## src/rtl/tdc_readout_if.sv

```systemverilog
// RAM read port and byte-stream link between the TDC readout controller and its neighbours.
interface tdc_readout_if #(
    parameter int DATA_W = 16,
    parameter int ADDR_W = 8
);
    logic              rd_en;
    logic [ADDR_W-1:0] rd_addr;
    logic [DATA_W-1:0] rd_data;
    logic [7:0]        tx_dat;
    logic              tx_vld;
    logic              tx_rdy;

    modport master (
        output rd_en, rd_addr, tx_dat, tx_vld,
        input  rd_data, tx_rdy
    );

    modport slave (
        input  rd_en, rd_addr, tx_dat, tx_vld,
        output rd_data, tx_rdy
    );
endinterface

```

## src/rtl/tdc_readout_ctrl.sv

```systemverilog
// Reads the TDC result RAM back and streams it as a framed, XOR-checked byte stream.
// Latency: first byte (header) is offered the cycle after the start edge; 2 idle cycles per word.
// Backpressure: each byte is held stable on tx_dat until tx_rdy; stalls never drop or repeat bytes.
module tdc_readout_ctrl #(
    parameter int         DATA_W   = 16,
    parameter int         ADDR_W   = 8,
    parameter logic [7:0] HDR_BYTE = 8'hA5
) (
    input  logic              clk,
    input  logic              rst,
    input  logic              start_reading,
    input  logic              writing,
    input  logic [ADDR_W:0]   wr_count,
    output logic              busy,
    output logic              done,
    output logic              read_err,
    tdc_readout_if.master     bus
);
    localparam int NB    = (DATA_W + 7) / 8;
    localparam int SH_W  = NB * 8;
    localparam int CNT_W = ADDR_W + 1;

    typedef enum logic [3:0] {
        IDLE, HDR, CNT_H, CNT_L, FETCH, WAIT_RD, SEND, CHK, DONE
    } state_t;

    state_t            state, state_nxt;
    logic              start_prev;
    logic              writing_prev;
    logic [CNT_W-1:0]  count;
    logic [CNT_W-1:0]  idx;
    logic [CNT_W-1:0]  idx_inc;
    logic [7:0]        chk;
    logic [SH_W-1:0]   shreg;
    logic [7:0]        bcnt;
    logic [15:0]       cnt16;
    logic              start;
    logic              start_ok;
    logic              err_set;
    logic              xfer;
    logic              tx_vld;
    logic [7:0]        tx_dat;
    logic              rd_en;

    assign start    = start_reading & ~start_prev;
    assign start_ok = (state == IDLE) & start & ~writing & (wr_count != '0);
    // Errors: a refused start in IDLE, any start while busy, or the writer starting mid-frame.
    assign err_set  = (start & ((state != IDLE) | writing | (wr_count == '0)))
                    | (writing & ~writing_prev & (state != IDLE));
    assign cnt16    = 16'(count);
    assign idx_inc  = idx + CNT_W'(1);
    assign xfer     = tx_vld & bus.tx_rdy;

    assign bus.tx_vld  = tx_vld;
    assign bus.tx_dat  = tx_dat;
    assign bus.rd_en   = rd_en;
    assign bus.rd_addr = idx[ADDR_W-1:0];
    assign busy        = (state != IDLE);
    assign done        = (state == DONE);

    always_ff @(posedge clk) begin
        if (rst) begin
            state        <= IDLE;
            start_prev   <= 1'b0;
            writing_prev <= 1'b0;
            count        <= '0;
            idx          <= '0;
            chk          <= '0;
            shreg        <= '0;
            bcnt         <= '0;
            read_err     <= 1'b0;
        end else begin
            state        <= state_nxt;
            start_prev   <= start_reading;
            writing_prev <= writing;
            if (err_set) read_err <= 1'b1;
            case (state)
                IDLE: if (start_ok) begin
                    count <= wr_count;
                    idx   <= '0;
                    chk   <= '0;
                end
                CNT_H: if (xfer) chk <= chk ^ cnt16[15:8];
                CNT_L: if (xfer) chk <= chk ^ cnt16[7:0];
                WAIT_RD: begin
                    shreg <= SH_W'(bus.rd_data);
                    bcnt  <= 8'(NB - 1);
                end
                SEND: if (xfer) begin
                    chk   <= chk ^ shreg[SH_W-1 -: 8];
                    shreg <= shreg << 8;
                    if (bcnt == 8'd0) idx  <= idx_inc;
                    else              bcnt <= bcnt - 8'd1;
                end
                default: ;
            endcase
        end
    end

    always_comb begin
        state_nxt = state;
        tx_vld    = 1'b0;
        tx_dat    = 8'h00;
        rd_en     = 1'b0;
        case (state)
            IDLE:    if (start_ok) state_nxt = HDR;
            HDR: begin
                tx_vld = 1'b1;
                tx_dat = HDR_BYTE;
                if (bus.tx_rdy) state_nxt = CNT_H;
            end
            CNT_H: begin
                tx_vld = 1'b1;
                tx_dat = cnt16[15:8];
                if (bus.tx_rdy) state_nxt = CNT_L;
            end
            CNT_L: begin
                tx_vld = 1'b1;
                tx_dat = cnt16[7:0];
                if (bus.tx_rdy) state_nxt = FETCH;
            end
            FETCH: begin
                rd_en     = 1'b1;
                state_nxt = WAIT_RD;
            end
            WAIT_RD: state_nxt = SEND;
            SEND: begin
                tx_vld = 1'b1;
                tx_dat = shreg[SH_W-1 -: 8];
                if (bus.tx_rdy && bcnt == 8'd0)
                    state_nxt = (idx_inc == count) ? CHK : FETCH;
            end
            CHK: begin
                tx_vld = 1'b1;
                tx_dat = chk;
                if (bus.tx_rdy) state_nxt = DONE;
            end
            DONE:    state_nxt = IDLE;
            default: state_nxt = IDLE;
        endcase
    end
endmodule

```

## src/flat_wrapper.sv

```systemverilog
// flat-port wrapper written by rule: the top's interface ports become plain ports
module tdc_readout_ctrl_flat 
#(
    parameter int         DATA_W   = 16,
    parameter int         ADDR_W   = 8,
    parameter logic [7:0] HDR_BYTE = 8'hA5
)
  (clk, rst, start_reading, writing, wr_count, busy, done, read_err, bus_rd_en, bus_rd_addr, bus_tx_dat, bus_tx_vld, bus_rd_data, bus_tx_rdy);
  tdc_readout_if #(.DATA_W(DATA_W), .ADDR_W(ADDR_W)) bus_i ();
  input  logic clk;
  input  logic rst;
  input  logic start_reading;
  input  logic writing;
  input  logic [ADDR_W:0] wr_count;
  output logic busy;
  output logic done;
  output logic read_err;
  output wire logic [$bits(bus_i.rd_en)-1:0] bus_rd_en;
  output wire logic [$bits(bus_i.rd_addr)-1:0] bus_rd_addr;
  output wire logic [$bits(bus_i.tx_dat)-1:0] bus_tx_dat;
  output wire logic [$bits(bus_i.tx_vld)-1:0] bus_tx_vld;
  input wire logic [$bits(bus_i.rd_data)-1:0] bus_rd_data;
  input wire logic [$bits(bus_i.tx_rdy)-1:0] bus_tx_rdy;
  assign bus_rd_en = bus_i.rd_en;
  assign bus_rd_addr = bus_i.rd_addr;
  assign bus_tx_dat = bus_i.tx_dat;
  assign bus_tx_vld = bus_i.tx_vld;
  assign bus_i.rd_data = bus_rd_data;
  assign bus_i.tx_rdy = bus_tx_rdy;
  tdc_readout_ctrl #(.DATA_W(DATA_W), .ADDR_W(ADDR_W), .HDR_BYTE(HDR_BYTE)) u_core (.clk(clk), .rst(rst), .start_reading(start_reading), .writing(writing), .wr_count(wr_count), .busy(busy), .done(done), .read_err(read_err), .bus(bus_i));
endmodule
```

## config.mk

```make
export PLATFORM = asap7
export DESIGN_NAME = tdc_readout_ctrl_flat
export DESIGN_NICKNAME = d
export VERILOG_FILES = /design/src/rtl/tdc_readout_if.sv /design/src/rtl/tdc_readout_ctrl.sv /design/src/flat_wrapper.sv
export SDC_FILE = /design/constraint.sdc
export NUM_CORES = 1
export LEC_CHECK = 0
export BUFFER_PORTS_ARGS = -buffer_cell BUFx2_ASAP7_75t_R
export CORE_MARGIN = 1
export CORE_UTILIZATION = 57
export CORNER = BC
export CTS_BUF_LIST = BUFx4_ASAP7_75t_R BUFx8_ASAP7_75t_R BUFx16f_ASAP7_75t_R
export DETAILED_ROUTE_END_ITERATION = 6
export GPL_TIMING_DRIVEN = 0
export PLACE_DENSITY_LB_ADDON = 0.15
export SETUP_SLACK_MARGIN = 10.0
export SLEW_MARGIN = 20
export SYNTH_ARGS = -nofsm -noshare
export SYNTH_HDL_FRONTEND = slang
export SYNTH_SLANG_ARGS = --single-unit
```

## constraint.sdc

```tcl
# times in ps, capacitances in fF
create_clock -name clk -period 330 [get_ports clk]
set_clock_uncertainty 5 [all_clocks]
set_input_delay 49.5 -clock clk [delete_from_list [all_inputs] [get_ports clk]]
set_output_delay 49.5 -clock clk [all_outputs]
set_load 2 [all_outputs]
```

==> results.sh, run 1 <==
export IMPL_drc=0
export IMPL_drtIter0Drc=89
export IMPL_grt_overflow=0
export IMPL_setup_tns_ps=0
export IMPL_wl_m4_um=121
export IMPL_ant_nets=0
export IMPL_root_buffer="BUFx4"
export IMPL_cts_buffer_depth=2
export IMPL_register_area_um2=16.6
export IMPL_drive_gt1_frac=0.451
export IMPL_period_needed_ps=310
export IMPL_internal_power_w=0.000540
export IMPL_grt_pass1_wl_um=1690
export IMPL_route_m3_wl_um=499
export IMPL_synthAdderAreaFrac=0
export IMPL_ys_ff_latch=57
export IMPL_drtPass1Iterations=4
export IMPL_h_tree_depth=3
export IMPL_min_path_type="in -> reg"
export IMPL_cts_tree="built"
export IMPL_place_area_um2=57.1
export IMPL_place_gp_congestion=0.575
export IMPL_pwr_share_clk=0.235
export IMPL_initial_utilization=0.594
export IMPL_synth_area_leaders="DFFHQNx1 32%, OA211x2 5.9%, AND2x2 5.4%"
export IMPL_path_class="reg -> out"
export IMPL_finalNetCount=500
export IMPL_cts_sinks=57
export IMPL_track_usage=0.0996
export IMPL_crit_arrival_ps=255
export IMPL_area_delta_synth_final_pct=14.2
export IMPL_yosysSeqAreaShare=0.323
export IMPL_syn_nets=438
export IMPL_vias=3998
export IMPL_worst_slew_pin_transition_ps=55.9
export IMPL_die_h_um=11.5
export IMPL_async_flop_share=0
export IMPL_crit_fanout=10
export IMPL_slew_violations=0
export IMPL_grt_max_degree=11
export IMPL_syn_area_um2=51.5
export IMPL_synth_distinct_cells=38
export IMPL_ys_flop_type="DFFHQNx1"
export IMPL_post_synth_top_area_fraction=0.323
export IMPL_whs_ps=10.9
export IMPL_multi_input_area_um2=30.5
export IMPL_synthSimpleGateAreaFrac=0.281
export IMPL_p_seq_frac=0.379
export IMPL_hold_violations=0
export IMPL_n_antenna_cell=0
export IMPL_cap_violations=0
export IMPL_ir_drop_v=0.00398
export IMPL_leakagePower_nw=39.6
export IMPL_port_buffers=50
export IMPL_synth_cells=408
export IMPL_p_switching_w=0.000296
export IMPL_synth_comb_area_leader="simple AND/OR/NAND/NOR gates"
export IMPL_routed_wl_um=1100
export IMPL_fmax_mhz=3230
export IMPL_yosys_warnings=1
export IMPL_worst_setup_path_start_kind="flip-flop"
export IMPL_fill_cells=498
export IMPL_synth_compound_gate_area_share=0.241
export IMPL_setup_viol=0
export IMPL_fin_crit_sh=0.939
export IMPL_clkLatencyLatePin_ps=46
export IMPL_pwr_density_cell_nw_per_um2=14200
export IMPL_rsz0062_at_grt="no"
export IMPL_die_w_um=11.5
export IMPL_required_ps=276
export IMPL_finalPower_w=0.000836
export IMPL_end_kind="output pin"
export IMPL_m2_length_um=430
export IMPL_synthXorXnorAreaFrac=0.0691
export IMPL_grt_pass1_vias=3561
export IMPL_clkTransAtPathRegs_ps=16
export IMPL_rows=34
export IMPL_slew_limit_headroom=0.825
export IMPL_placeableCoreArea_um2=86.8
export IMPL_combPwrFrac=0.386
export IMPL_viasPerCell=7.36
export IMPL_place_hpwl_um=822
export IMPL_wire_per_inst_um=2.02
export IMPL_outcome="finished, final reports clean"
export IMPL_yosys_area_top_type="DFFHQNx1"
export IMPL_synth_commonest_cells="57 x DFFHQNx1, 36 x INVx1, 32 x AND2x2, 30 x NAND2x1, 26 x OA211x2"
export IMPL_numCtsBuffers=9
export IMPL_synth_most_common_cell="DFFHQNx1"
export IMPL_dieArea_um2=132
export IMPL_design_area_um2=58.8
export IMPL_ios=51
export IMPL_avgSynthCellArea_um2=0.126
export IMPL_switching_share=0.354
logic make-up after synthesis:
kind of cell / Yosys count
and+or+nand+nor: 153
AOI/OAI and AO/OA: 105
buffers and inverters: 71
DFF: 57
xor gates and xnor gates: 22
cell usage in the layout, fill, tap and decap left out, drive strengths merged, types with 2 or more instances in the layout:
cell type / n
XNOR2: 9
OR3: 19
OR2: 7
AND3: 10
XOR2: 13
AOI21: 13
BUF: 95
NOR3: 2
NOR2: 13
AND2: 32
AOI211: 9
DFFHQN: 57
OA211: 26
OR5: 5
OAI21: 10
AND4: 13
AO21: 22
AND5: 3
OR4: 18
OA22: 3
AO32: 2
OA222: 4
OA21: 13
NAND2: 30
INV: 43
final cells by class:
| class | count | area share |
|---|---|---|
| Multi-Input combinational cell | 280 | 0.518 |
| Sequential cell | 57 | 0.282 |
| Timing Repair Buffer | 51 | 0.0634 |
| Buffer | 33 | 0.0476 |
| Tap cell | 68 | 0.0337 |
| Inverter | 38 | 0.0287 |
| Clock buffer | 11 | 0.0203 |
| Clock inverter | 5 | 0.00619 |
routing by layer:
layer | vias up | global-route usage | share of wire
M7 | - | 0 | 0
M6 | 0 | 0 | 0
M5 | 2 | 0.0368 | 0.039
M4 | 48 | 0.0254 | 0.11
M3 | 285 | 0.181 | 0.46
M2 | 2107 | 0.246 | 0.39
M1 | 1556 | - | -
power by group through the flow:
stage | registers [W] | logic [W] | clock network [W]
2_1_floorplan | 0.000321 | 0.000265 | 0
3_3_place_gp | 0.000326 | 0.000318 | 0
3_5_place_dp | 0.000326 | 0.000319 | 0
4_1_cts | 0.000317 | 0.000321 | 0.000198
5_1_grt | 0.000318 | 0.000335 | 0.000205
6_report | 0.000317 | 0.000322 | 0.000197
flip-flops by register name, indices dropped and copies added, names as in the netlist:
signal,cells
u_core.state,4
u_core.read_err,1
u_core.start_prev,1
u_core.writing_prev,1
u_core.shreg,16
u_core.count,9
u_core.bcnt,8
u_core.chk,8
u_core.idx,9
worst max-delay path, stage by stage (launching register included):
cell and delay, ps:
DFFHQNx1 38, BUFx4f 19, INVx2 10, OR4x1 30, BUFx3 22, BUFx6f 20
OA22x2 19, OA211x2 27, INVx1 7, BUFx2 15
path summary, 6_finish.rpt:
path | from | endpoint | slack [ps] | depth (start not counted)
max | u_core.state[3]$_SDFFE_PP0P_ | bus_tx_dat[7] | 20 | 9
min | start_reading | u_core.start_prev$_SDFF_PP0_ | 11 | 2
max reg2reg | u_core.bcnt[1]$_SDFFE_PP0P_ | u_core.idx[7]$_SDFFE_PP0P_ | 90 | 6
min reg2reg | u_core.idx[8]$_SDFFE_PP0P_ | u_core.idx[8]$_SDFFE_PP0P_ | 34 | 1
metrics by stage:
stage                     setup WS, ps  instances  utilization
final                             20.3        543        0.678
after global routing              13.1        543        0.678
after CTS                         14.6        543        0.678
after detailed placement          53.5        526        0.659
after global placement            52.7        526        0.659
after floorplan                   78.9        408            -
timing repair:
item / CTS / global route
hold buffers: 0 / 0
endpoints found under the setup margin: 2 / 2
pin swaps: 1 / 0
setup buffers: 1 / 0
resized for setup: 0 / 2
Note: power is estimated with default switching activity, not from simulation.
==> run 2: changes to the inputs <==
Settings changed: GPL_TIMING_DRIVEN 0 to default, TNS_END_PERCENT from default to 100.
==> run 2 against run 1 <==
Net effect: via count shrank 3.8%; sequential power is essentially flat; critical path depth shrank 3; global-route usage grew 0.10 points; non-clock buffer count shrank 27; largest cell class unchanged; fmax grew 2.2%; die area is the same; critical path type unchanged; sequential share of layout area grew 1.0 points.
==> results.sh, run 2 (same netlist as run 1, synthesis figures left out) <==
export IMPL_drtPass1Iterations=4
export IMPL_multi_input_area_um2=30.5
export IMPL_ios=51
export IMPL_period_needed_ps=303
export IMPL_clkLatencyLatePin_ps=46
export IMPL_top_regs="u_core.shreg x16, u_core.count x9, u_core.idx x9"
export IMPL_drc=0
export IMPL_regMostFlops="u_core.shreg"
export IMPL_path_class="reg -> out"
export IMPL_grt_pass1_vias=3660
export IMPL_setup_viol=0
export IMPL_r2r_cells=7
export IMPL_cts_tree="built"
export IMPL_slew_limit_headroom=0.572
export IMPL_drive_gt1_frac=0.422
export IMPL_dieArea_um2=132
export IMPL_worst_setup_path_start_kind="flip-flop"
export IMPL_wire_per_inst_um=2.04
export IMPL_leakagePower_nw=36.9
export IMPL_worstReg2RegEnd="u_core.bcnt[5]$_SDFFE_PP0P_"
export IMPL_pwr_density_cell_nw_per_um2=15000
export IMPL_initial_utilization=0.594
export IMPL_whs_ps=12.2
export IMPL_cts_buffer_depth=2
export IMPL_final_cell_mix="56 x DFFHQNx1, 50 x BUFx2, 36 x INVx1, 32 x AND2x2, 30 x NAND2x1"
export IMPL_viasPerCell=7.46
export IMPL_grt_overflow=0
export IMPL_placeableCoreArea_um2=86.8
export IMPL_r2r_slack_ps=71
export IMPL_rsz0062_at_grt="no"
export IMPL_clkTransAtPathRegs_ps=16
export IMPL_worst_slew_pin_transition_ps=137
export IMPL_h_tree_depth=3
export IMPL_setup_tns_ps=0
export IMPL_final_util=0.655
export IMPL_crit_fanout=22
export IMPL_area_delta_synth_final_pct=10.3
export IMPL_slew_violations=0
export IMPL_end_kind="output pin"
export IMPL_numCtsBuffers=9
export IMPL_worstHoldPathCells=2
export IMPL_grt_max_degree=28
export IMPL_port_buffers=50
export IMPL_place_hpwl_um=777
export IMPL_die_h_um=11.5
export IMPL_routed_wl_um=1050
export IMPL_grt_pass1_wl_um=1740
export IMPL_largest_reg_flops=16
export IMPL_outcome="finished, final reports clean"
export IMPL_min_from="start_reading"
export IMPL_cts_sinks=57
export IMPL_rows=34
export IMPL_n_antenna_cell=0
export IMPL_track_usage=0.101
export IMPL_register_area_um2=16.6
export IMPL_holdPathEnd="u_core.start_prev$_SDFF_PP0_"
export IMPL_hold_violations=0
export IMPL_cap_violations=0
export IMPL_crit_arrival_ps=249
export IMPL_vias=3847
export IMPL_place_gp_congestion=0.534
export IMPL_ant_nets=0
export IMPL_ir_drop_v=0.00370
export IMPL_finalNetCount=473
export IMPL_layout_commonest_cell="DFFHQNx1"
export IMPL_fmax_mhz=3300
export IMPL_crit_start="u_core.state[3]$_SDFFE_PP0P_"
export IMPL_fill_cells=502
export IMPL_timing_rr_start="u_core.state[1]$_SDFFE_PP0P_"
export IMPL_root_buffer="BUFx4"
export IMPL_drtIter0Drc=136
export IMPL_hold_buffers=0
export IMPL_min_path_type="in -> reg"
export IMPL_die_w_um=11.5
export IMPL_required_ps=276
export IMPL_fin_crit_sh=0.918
-- run 2: cell count changes in the layout (fill, tap and decap cells not counted), moves of 2 or more --
cell / delta
BUFx8: +2
BUFx2: -24
BUFx6f: -4
BUFx3: +2
-- run 2: worst max path at each step --
| stage | slack (ps) | end |
|---|---|---|
| 6_report | 27 | bus_tx_dat[7] |
| 5_1_grt | 18 | bus_tx_dat[2] |
| 4_1_cts | 21 | bus_tx_dat[2] |
| 3_5_place_dp | 53 | bus_tx_dat[2] |
| 3_3_place_gp | 56 | bus_tx_dat[7] |
| 2_1_floorplan | 79 | bus_tx_dat[2] |
-- run 2: repair_timing --
| action | in CTS | in global routing |
|---|---|---|
| setup endpoints to repair | 4 | 1 |
| gates resized for setup | 1 | 1 |
| setup buffers | 0 | 0 |
-- run 2: area by class of cell --
cell class,instances,area share
timing repair buffer,57,0.0749
inverter,38,0.0298
clock buffer,14,0.0290
sequential,57,0.293
multi-input combinational,280,0.536
tap,68,0.0349
clock inverter,2,0.00231
-- run 2: routing by layer --
metal  share of wire  routed length (um)  vias to the layer above  global-route usage
M7                 0                   0                        -                   0
M6                 0                   0                        0                   0
M5             0.037                  39                        0              0.0287
M4             0.096                 101                       40              0.0323
M3              0.46                 490                      256               0.189
M2              0.40                 421                     2049               0.243
M1                 -                   -                     1502                   -
-- run 2: worst max-delay path, stage by stage (launching register included) --
cell and delay [ps]:
DFFHQNx2 56, INVx2 14, OR4x2 53, OA22x2 28, OA211x2 27, INVx1 6
BUFx2 14
-- run 2: power by group --
group          internal [W]  switching, W
Clock              0.000122     0.0000974
Combinational      0.000149      0.000169
Sequential         0.000295     0.0000203
-- run 2: through the flow --
step                      total power [W]  instances  cell area [um2]  setup WS, ps
after floorplan                  0.000587        408             51.5          78.9
after CTS                        0.000852        516             56.8          20.5
after detailed placement         0.000640        500             55.0          53.4
after global placement           0.000638        500             55.0          56.0
final                            0.000852        516             56.8          27.0
after global routing             0.000874        516             56.8          18.1
==> run 3: changes to the inputs <==
Settings changed: CORE_MARGIN 1 to default, CORE_UTILIZATION 57 to 63.
==> run 3 against run 2 <==
Net effect: worst setup slack worse by 5.3 ps; register-to-register slack worse by 8 ps; die area is 7.9% lower; via count hardly changed; critical endpoint is now bus_tx_dat[0].
==> results.sh, run 3 (same netlist as run 1, synthesis figures left out) <==
export IMPL_ant_nets=0
export IMPL_drtPass1Iterations=4
export IMPL_hold_violations=0
export IMPL_switching_share=0.358
export IMPL_p_switching_w=0.000292
export IMPL_r2r_cells=6
export IMPL_root_buffer="BUFx4"
export IMPL_grt_pass1_wl_um=1660
export IMPL_area_delta_synth_final_pct=9.31
export IMPL_setup_viol=0
export IMPL_cts_sinks=57
export IMPL_top_regs="u_core.shreg x16, u_core.count x9, u_core.idx x9"
export IMPL_vias=3845
export IMPL_p_seq_frac=0.396
export IMPL_ios=51
export IMPL_drive_gt1_frac=0.418
export IMPL_min_from="start_reading"
export IMPL_cap_violations=0
export IMPL_final_cell_mix="56 x DFFHQNx1, 50 x BUFx2, 36 x INVx1, 32 x AND2x2, 30 x NAND2x1"
export IMPL_pwr_share_clk=0.226
export IMPL_die_h_um=11.0
export IMPL_worst_setup_path_start_kind="flip-flop"
export IMPL_postCtsSetupBuffers=0
export IMPL_final_util=0.705
export IMPL_required_ps=276
export IMPL_finalNetCount=472
export IMPL_crit_arrival_ps=254
export IMPL_r2r_slack_ps=63
export IMPL_drc=0
export IMPL_initial_utilization=0.645
export IMPL_pwr_density_cell_nw_per_um2=14500
export IMPL_routed_wl_um=1030
export IMPL_min_path_type="in -> reg"
export IMPL_crit_fanout=18
export IMPL_h_tree_depth=3
export IMPL_grt_max_degree=28
export IMPL_place_gp_congestion=0.559
export IMPL_holdPathEnd="u_core.start_prev$_SDFF_PP0_"
export IMPL_largest_reg_flops=16
export IMPL_layout_commonest_cell="DFFHQNx1"
export IMPL_clkTransAtPathRegs_ps=15
export IMPL_track_usage=0.106
export IMPL_ir_drop_v=0.00351
export IMPL_fin_crit_sh=0.934
export IMPL_leakagePower_nw=36.4
export IMPL_worst_slew_pin_transition_ps=131
export IMPL_regMostFlops="u_core.shreg"
export IMPL_slew_violations=0
export IMPL_cts_tree="built"
export IMPL_timing_rr_start="u_core.state[1]$_SDFFE_PP0P_"
export IMPL_clkLatencyLatePin_ps=46
export IMPL_multi_input_area_um2=30.5
export IMPL_numCtsBuffers=9
export IMPL_grt_overflow=0
export IMPL_setup_tns_ps=0
export IMPL_cts_buffer_depth=2
export IMPL_rsz0062_at_grt="no"
export IMPL_rows=33
export IMPL_fmax_mhz=3240
export IMPL_period_needed_ps=308
export IMPL_port_buffers=50
export IMPL_placeableCoreArea_um2=79.9
export IMPL_internal_power_w=0.000522
export IMPL_viasPerCell=7.50
export IMPL_register_area_um2=16.6
export IMPL_slew_limit_headroom=0.589
export IMPL_worstHoldPathCells=2
export IMPL_dieArea_um2=122
export IMPL_wire_per_inst_um=2.01
export IMPL_outcome="finished, final reports clean"
export IMPL_end_kind="output pin"
export IMPL_drtIter0Drc=97
export IMPL_path_class="reg -> out"
export IMPL_die_w_um=11.0
export IMPL_worstReg2RegEnd="u_core.bcnt[5]$_SDFFE_PP0P_"
export IMPL_finalPower_w=0.000814
export IMPL_combPwrFrac=0.378
export IMPL_grt_pass1_vias=3595
export IMPL_n_antenna_cell=0
export IMPL_place_hpwl_um=757
export IMPL_fill_cells=435
[run 3: cell types whose count changed in the layout (fill, tap and decap cells not counted)]
cell / change
BUFx8: -3
OR4x2: -1
INVx2: +3
OR4x1: +1
BUFx3: -1
INVx5: +1
BUFx4: -1
[run 3: how the worst max path moves through the flow]
| stage | start | endpoint | slack [ps] | cells past startpoint |
|---|---|---|---|---|
| 5_1_grt | u_core.state[1]$_SDFFE_PP0P_ | bus_tx_dat[0] | 14 | 5 |
| 4_1_cts | u_core.state[3]$_SDFFE_PP0P_ | bus_tx_dat[0] | 19 | 6 |
| 2_1_floorplan | u_core.state[2]$_SDFFE_PP0P_ | bus_tx_dat[2] | 79 | 7 |
| 3_5_place_dp | u_core.state[3]$_SDFFE_PP0P_ | u_core.idx[7]$_SDFFE_PP0P_ | 68 | 6 |
| 6_report | u_core.state[2]$_SDFFE_PP0P_ | bus_tx_dat[0] | 22 | 5 |
| 3_3_place_gp | u_core.state[3]$_SDFFE_PP0P_ | u_core.idx[7]$_SDFFE_PP0P_ | 71 | 6 |
[run 3: critical path, stage by stage, from the launching register on]
cell      delay (ps)
DFFHQNx1          63
OR4x1             58
BUFx3             37
OAI22x1           17
OR3x1             15
BUFx2             15
[run 3: repair_timing]
action / in CTS / in global routing
endpoints found under the setup margin: 0 / 1
resized for setup: 0 / 1
hold buffers: 0 / 0
[run 3: stage by stage]
stage | instance area (um2) | std cells | setup WS (ps) | hold WS (ps)
floorplan | 51.5 | 408 | 78.9 | 32.3
global placement | 54.9 | 497 | 71.3 | 34.2
detailed placement | 54.9 | 497 | 67.9 | 34.5
CTS | 56.3 | 513 | 18.6 | 11.4
global route | 56.3 | 513 | 13.5 | 10.2
finish | 56.3 | 513 | 21.7 | 12.2
[run 3: cell type report]
class	instances	share of cell area
clock inverter	6	0.00725
multi-input combinational	280	0.541
clock buffer	10	0.0181
inverter	38	0.0300
sequential	57	0.295
timing repair buffer	56	0.0741
tap	66	0.0342
[run 3: layer usage]
metal / vias up / wire (um) / GRT usage
M4: 45 / 110 / 0.0286
M6: 0 / 0 / 0
M3: 297 / 477 / 0.199
M2: 2003 / 398 / 0.250
M5: 0 / 42 / 0.0392
M1: 1500 / - / -
M7: - / 0 / 0
[run 3: power groups by stage]
stage | clock network, W | logic (W) | registers (W)
after floorplan | 0 | 0.000265 | 0.000321
after global placement | 0 | 0.000305 | 0.000331
after detailed placement | 0 | 0.000306 | 0.000331
after CTS | 0.000184 | 0.000308 | 0.000322
after global routing | 0.000192 | 0.000320 | 0.000324
final | 0.000184 | 0.000308 | 0.000322
